--- src/rtl/ip_mac_sequencer.sv ---
// ip_mac_sequencer: shared-MAC one-vs-all scorer with signed argmax; define IPSEQ_SAT_EN for saturating accumulate.
module ip_mac_sequencer #(
    parameter int NFEAT  = 41,
    parameter int NCLASS = 10,
    parameter int W      = 32,
    parameter int XAW    = 6,
    parameter int TAW    = 9,
    parameter int CW     = 4
) (
    input  logic           clk,
    input  logic           reset,
    input  logic           start,
    output logic           busy,
    output logic [XAW-1:0] x_addr,
    input  logic [W-1:0]   x_data,
    output logic [TAW-1:0] th_addr,
    input  logic [W-1:0]   th_data,
    output logic           hp_valid,
    output logic [W-1:0]   hp_value,
    output logic [CW-1:0]  hp_class,
    output logic           done,
    output logic [CW-1:0]  best_class,
    output logic [W-1:0]   best_value
);
    typedef enum logic [1:0] {IDLE, RUN, DRAIN} state_t;
    state_t         state_q, state_d;
    logic [XAW-1:0] k_q, k_d, pk_q, pk_d;
    logic [CW-1:0]  c_q, c_d, pc_q, pc_d;
    logic [TAW-1:0] ta_q, ta_d;
    logic           v_q, v_d;
    logic [W-1:0]   acc_q, acc_d;
    logic           hp_valid_q, hp_valid_d, done_q, done_d;
    logic [W-1:0]   hp_value_q, hp_value_d, best_value_q, best_value_d;
    logic [CW-1:0]  hp_class_q, hp_class_d, best_class_q, best_class_d;
    logic [W-1:0]   prod, term, acc_add, sum;
    logic           last;
    assign busy       = state_q != IDLE;
    assign x_addr     = k_q;
    assign th_addr    = ta_q;
    assign hp_valid   = hp_valid_q;
    assign hp_value   = hp_value_q;
    assign hp_class   = hp_class_q;
    assign done       = done_q;
    assign best_class = best_class_q;
    assign best_value = best_value_q;
    assign prod       = x_data * th_data;
    assign last       = (k_q == XAW'(NFEAT - 1)) && (c_q == CW'(NCLASS - 1));
`ifdef IPSEQ_SAT_EN
    logic [W-1:0] wsum;
    assign wsum    = acc_q + term;
    // Overflow only when both operands share a sign the result lacks.
    assign acc_add = (acc_q[W-1] == term[W-1]) && (wsum[W-1] != acc_q[W-1])
                   ? {acc_q[W-1], {(W-1){~acc_q[W-1]}}} : wsum;
`else
    assign acc_add = acc_q + term;
`endif
    always_comb begin
        state_d      = state_q;
        k_d          = k_q;
        c_d          = c_q;
        ta_d         = ta_q;
        v_d          = state_q == RUN;
        pk_d         = k_q;
        pc_d         = c_q;
        acc_d        = acc_q;
        hp_valid_d   = 1'b0;
        done_d       = 1'b0;
        hp_value_d   = hp_value_q;
        hp_class_d   = hp_class_q;
        best_value_d = best_value_q;
        best_class_d = best_class_q;
        term         = pk_q == '0 ? th_data : pk_q == XAW'(1) ? '0 : prod;
        sum          = pk_q == '0 ? term : acc_add;
        case (state_q)
            IDLE: if (start) begin
                state_d = RUN;
                k_d     = '0;
                c_d     = '0;
                ta_d    = '0;
            end
            RUN: if (last) begin
                state_d = DRAIN;
            end else begin
                k_d  = k_q == XAW'(NFEAT - 1) ? '0 : k_q + 1'b1;
                c_d  = k_q == XAW'(NFEAT - 1) ? c_q + 1'b1 : c_q;
                ta_d = ta_q + 1'b1;
            end
            default: state_d = IDLE;
        endcase
        // v_q marks data returning for the address issued two edges ago.
        if (v_q) begin
            acc_d = sum;
            if (pk_q == XAW'(NFEAT - 1)) begin
                hp_valid_d = 1'b1;
                hp_value_d = sum;
                hp_class_d = pc_q;
                done_d     = pc_q == CW'(NCLASS - 1);
                if (pc_q == '0 || $signed(sum) > $signed(best_value_q)) begin
                    best_value_d = sum;
                    best_class_d = pc_q;
                end
            end
        end
    end
    always_ff @(posedge clk or posedge reset) begin
        if (reset) begin
            state_q      <= IDLE;
            k_q          <= '0;
            c_q          <= '0;
            ta_q         <= '0;
            v_q          <= 1'b0;
            pk_q         <= '0;
            pc_q         <= '0;
            acc_q        <= '0;
            hp_valid_q   <= 1'b0;
            done_q       <= 1'b0;
            hp_value_q   <= '0;
            hp_class_q   <= '0;
            best_value_q <= '0;
            best_class_q <= '0;
        end else begin
            state_q      <= state_d;
            k_q          <= k_d;
            c_q          <= c_d;
            ta_q         <= ta_d;
            v_q          <= v_d;
            pk_q         <= pk_d;
            pc_q         <= pc_d;
            acc_q        <= acc_d;
            hp_valid_q   <= hp_valid_d;
            done_q       <= done_d;
            hp_value_q   <= hp_value_d;
            hp_class_q   <= hp_class_d;
            best_value_q <= best_value_d;
            best_class_q <= best_class_d;
        end
    end
endmodule

--- config.mk ---
export PLATFORM = asap7
export DESIGN_NAME = ip_mac_sequencer
export DESIGN_NICKNAME = d
export VERILOG_FILES = /design/src/rtl/ip_mac_sequencer.sv
export SDC_FILE = /design/constraint.sdc
export NUM_CORES = 2
export LEC_CHECK = 0
export CORE_AREA = 1.2 1.2 39.3 28.1
export CORNER = BC
export CTS_BUF_LIST = BUFx4_ASAP7_75t_R BUFx8_ASAP7_75t_R
export CTS_CLUSTER_SIZE = 20
export DETAILED_ROUTE_END_ITERATION = 10
export DIE_AREA = 0 0 40.5 29.3
export DONT_BUFFER_PORTS = 1
export HOLD_SLACK_MARGIN = 6.0
export PLACE_DENSITY_LB_ADDON = 0.08
export SYNTH_ARGS = -nofsm -noshare
export SYNTH_HDL_FRONTEND = slang
export SYNTH_SLANG_ARGS = --single-unit
--- constraint.sdc ---
# times in ps, capacitances in fF
create_clock -name clk -period 1040 [get_ports clk]
set_input_delay 52 -clock clk [delete_from_list [all_inputs] [get_ports clk]]
set_output_delay 52 -clock clk [all_outputs]
set_load 1 [all_outputs]
Word-level counts from Yosys, hierarchy flattened
Cells that the tools add are included.
- add/sub/neg operators: 4
- multipliers: 1
- order comparisons: 1
- equal/unequal tests: 10
- mux-type cells: 21
- reduce and logical (&&, ||, !) cells: 12
- operator list (cell ; number):
    2-to-1 mux 32 bit ; 3
    adder 32 bit ; 1
    > comparator 32 bit ; 1
    multiplier 32 x 32 -> 32 bit ; 1
    2-to-1 mux 6 bit ; 3
    2-to-1 mux 9 bit ; 2
    one-hot mux 9 bit (2 select lines) ; 1
    equality test 6 bit, second input constant ; 2
    2-to-1 mux 4 bit ; 3
    one-hot mux 6 bit (2 select lines) ; 1
    adder 9 x 1 -> 9 bit, second input constant ; 1
    equality test 4 bit, second input constant ; 2
    one-hot mux 4 bit (2 select lines) ; 1
    adder 6 x 1 -> 6 bit, second input constant ; 1
    equality test 6 x 1 -> 1 bit, second input constant ; 1
    zero test 6 bit ; 1
    AND reduction 3 bit ; 2
    adder 4 x 1 -> 4 bit, second input constant ; 1
    zero test 4 bit ; 1
    2-to-1 mux 1 bit ; 4
    2-to-1 mux 2 bit ; 2
    inequality test 2 x 1 -> 1 bit, second input constant ; 2
    inequality test 2 bit, second input constant ; 2
    one-hot mux 2 bit (2 select lines) ; 1
    7 further kinds ; 9
- flip-flop bits (word level): 138
- bits of input ports: 67
- output and inout port bits: 90

Logic depth before layout (Yosys ltp)
- depth after elaboration: 8
- depth in mapped cells: 44
- gate-level depth less buffers: 37

Worst setup path before layout
Ideal clock, no wire load.
- path kind: input to register
- start: in x_data[0]
- end: reg best_value_q[26] (netlist: best_value[26])
- setup time: 14.7 ps
- arrival: 1081.3 ps
- data required time: 1025.3 ps
- slack: -56.0 ps
- cell stages on the path: 42
- path buffers: 9
- path through: BUFx2 -> BUFx2 -> BUFx2 -> BUFx2 -> AND2x2 -> FAx1 -> INVx1 -> NAND2x1 -> NOR2x1 -> FAx1 -> OR3x1 -> INVx1 -> NOR2x1 -> AND2x2 -> FAx1 -> INVx1 -> FAx1 -> XOR2x2 -> [... 6 more ...] -> OA211x2 -> AOI211x1 -> XNOR2x2 -> AOI211x1 -> AND3x1 -> AOI211x1 -> AO32x1 -> BUFx3 -> OR5x1 -> OA211x2 -> AND2x2 -> OA222x2 -> OA222x2 -> OA21x2 -> BUFx6f -> NOR2x2 -> BUFx6f -> OA21x2
- cells in the longest elaborated chain, start to end: 8
- RTL lines (element ; RTL line ; source):
    from (decl) ; 15 ; input logic [W-1:0] x_data,
    multiplier 32 x 32 -> 32 bit (*) ; 46 ; assign prod = x_data * th_data;
    2-to-1 mux 32 bit (*) (2 in a row) ; 72 ; term = pk_q == '0 ? th_data : pk_q == XAW'(1) ? '0 : prod;
    adder 32 bit ; 55 ; assign acc_add = acc_q + term;
    2-to-1 mux 32 bit (*) ; 73 ; sum = pk_q == '0 ? term : acc_add;
    > comparator 32 bit ; 98 ; if (pc_q == '0 || $signed(sum) > $signed(best_value_q)) begin
    logical OR 1 bit ; 98 ;
    AND reduction 3 bit (no source line) ; -- ;
    to (signal assigned) ; 134 ; best_value_q <= best_value_d;
    to (decl) ; 33 ; logic [W-1:0] hp_value_q, hp_value_d, best_value_q, best_value_d;
Mark *: on every way between the ends. The rest lies on a longest branch, timed or not.
A chain may end at the register's enable or synchronous reset.

Final worst setup path
- start: in x_data[2]
- end: reg best_class_q[3] (netlist: best_class[3])
- cells in the longest elaborated chain, start to end: 8
- RTL lines (element ; RTL line ; source):
    multiplier 32 x 32 -> 32 bit (*) ; 46 ;
    2-to-1 mux 32 bit (*) (2 in a row) ; 72 ;
    adder 32 bit ; 55 ;
    2-to-1 mux 32 bit (*) ; 73 ;
    > comparator 32 bit (*) ; 98 ;
    logical OR 1 bit (*) ; 98 ;
    AND reduction 3 bit (no source line) (*) ; -- ;
    to (signal assigned) ; 135 ; best_class_q <= best_class_d;
    to (decl) ; 34 ; logic [CW-1:0] hp_class_q, hp_class_d, best_class_q, best_class_d;
Marks and branches as above.

==> run summary <==
status - completed
Die Width - 40.50 um
drt first-iter violations - 653
layout net count - 4091
Critical Path Max Stage Delay - 62 ps
GRT Util Overall - 0.1080
CTS Sinks - 138
Post-CTS Setup Bufs - 0
top cell type by total area after synthesis - FAx1
antenna-violating nets left - 0
Mapped Cells - 3584
capture point of the worst path - best_class[3]
Synth warnings - 1
Clock transition at path regs - 13 ps
Netlist cell types - 50
Initial Utilization - 0.3975
Worst Setup SP - x_data[2]
endpoints failing hold - 0
RR Endpoint - best_value[26]
Max Slew Vio Count - 0
M4 wire length - 1.077 mm
M2 wire length - 4.564 mm
number of diodes - 0
Setup CP Type - in -> reg
Hold WC Path Type - in -> async
M3 Wirelength - 4.798 mm
Worst path most repeated cell - FAx1
global-route wire length before repair - 16.27 mm
Critical Path End Type - flip-flop
Layout fillers - 5375
DR top layer - M5
Area contributors post-synth - FAx1 (21%), DFFASRHQNx1 (13%), AND2x2 (13%), INVx1 (9.0%), XNOR2x2 (7.6%)
total CTS buffers - 25
drt pass-1 iters - 4
post-synth top area share - 0.2051
CP Launch Type - primary input
max_cap viols - 0
reg2reg path depth - 36
RSZ-0062 raised after global routing - no
delay-heaviest family, CP - adder cells
vias post-DR - 29504
Reg2Reg Launch Point - pk_q[2]
DRC Markers - 0
WL/cell - 2.765 um
dpl hpwl - 8.463 mm
register area - 52.31 um^2
final setup fails - 0
Worst-Skew Late Latency - 61 ps
setup_tns - 0 ps
Seq cells post-synth - 138
clock buffer depth - 3
core box area - 1016 um^2
minimum clock period - 996.5 ps
vias per cell - 7.624
hold buffers post-CTS - 1
arrival time worst endpoint - 1041 ps
fin crit share - 0.9582
share of layout cells above drive strength 1 - 0.3371
Clock Skew - 4.803 ps
Slew HR - 0.3111
worst-margin pin slew - 220.5 ps
Multi-input gate area - 300.8 um^2
mapped cell area - 404.0 um^2
CP required - 1085 ps
Port Buffers - 0
Final Util - 0.4073
FP Rows - 99
layout overhead on the synthesized area - 2.444%
Post-Syn Area per Cell - 0.1127 um^2
FF-to-FF setup slack - 144 ps
die footprint - 1187 um^2
Peak Freq - 1003 MHz
Worst path slowest cell - FAx1
Die Ht - 29.30 um
Routability Congestion - 0.5925
Overflow after GRT - 0
FFs w/ async S/R, synth - 1.000
Ports - 157
buffer and inverter count on the worst path - 8
final wirelength - 10.70 mm
CTS tree - done
H-tree depth - 4
vias in the first global route - 27632
Top FF cell, synth - DFFASRHQNx1
root buf cell - BUFx8
critical path depth - 36
post-CTS sizing - 0
largest net degree at the start of global routing - 87
sequential fraction of the synthesis area - 0.1295
crit-path max FO - 36
-- Yosys cell counts (24+ instances only) --
cell type	n
OR2x2	53
INVx1	827
NOR2x1	112
AND2x2	597
OR3x1	99
MAJx2	54
AOI211x1	24
NAND2x1	132
AND4x1	48
OR4x1	33
AOI21x1	42
AND3x1	96
OA21x2	71
DFFASRHQNx1	138
BUFx2	178
AO21x1	143
OA211x2	28
OAI21x1	58
XOR2x2	77
FAx1	406
XNOR2x2	192
-- how the worst min path moves through the flow --
stage / cells past startpoint / to / slack [ps]
after floorplan: 1 / pc_q[3] / 35
after global placement: 1 / pc_q[3] / 37
after detailed placement: 1 / pc_q[3] / 37
after CTS: 2 / hp_value[25] / 15
after global routing: 2 / hp_value[25] / 16
final: 2 / hp_value[25] / 13
-- kinds of logic after synthesis --
logic type / count (synthesis) / share of synthesized area
simple gates: 1239 / 0.2792
buf+inv: 1022 / 0.1263
fa+ha+maj: 460 / 0.2227
compound gates: 452 / 0.1341
xor+xnor: 272 / 0.1081
flops: 138 / 0.1295
other cells: 1 / 0.0001083
-- stage by stage --
stage	hold WS, ps	instances	setup slack [ps]	cell area (um^2)
after floorplan	35.37	3721	0.1215	411.2
after global placement	37.02	3838	12.65	408.5
after detailed placement	37.46	3838	8.344	408.5
after global routing	15.79	3870	21.10	413.8
after CTS	14.69	3870	69.59	413.8
final	12.70	3870	43.46	413.8
-- routing by layer --
metal	track usage	vias to the layer above
M1	-	10035
M2	0.2821	17505
M3	0.2019	1749
M4	0.03078	215
M5	0.01408	0
M6	0	0
M7	0	-
-- registers in the layout, indices dropped and copies added (netlist names), 2 cells and up --
name / flops
th_addr: 9
state_q: 2
best_value: 32
x_addr: 6
pc_q: 4
hp_class: 4
c_q: 4
acc_q: 32
hp_value: 32
best_class: 4
pk_q: 6
-- layout by cell type, fill, tap and decap left out, drive strengths merged, types with 10 or more instances in the layout --
cell and instances:
DFFASRHQN 138, AOI21 42, AO31 13, NOR3 10
NAND3 16, FA 406, OR4 33, BUF 95
TIEHI 138, OR5 21, AND4 48, OA31 12
INV 828, AND3 96, MAJ 54, OA211 28
AOI211 24, NOR2 113, OR3 99, NAND2 132
AO21 144, AO32 12, AND5 20, XOR2 77
XNOR2 195, AND2 598, OA21 71, OAI21 58
OR2 53
-- area by class of cell --
cell class,count,area share
multi-input cells,2423,0.7269
flip-flops and latches,138,0.1264
inverters,827,0.08751
well taps,248,0.01747
tie cells,138,0.01459
repair buffers,65,0.01441
clock buffers,30,0.01251
clock inverters,1,0.0002114
Power is not shown: default switching activity piles up to over one toggle a cycle in this logic, so the estimate is an artifact.
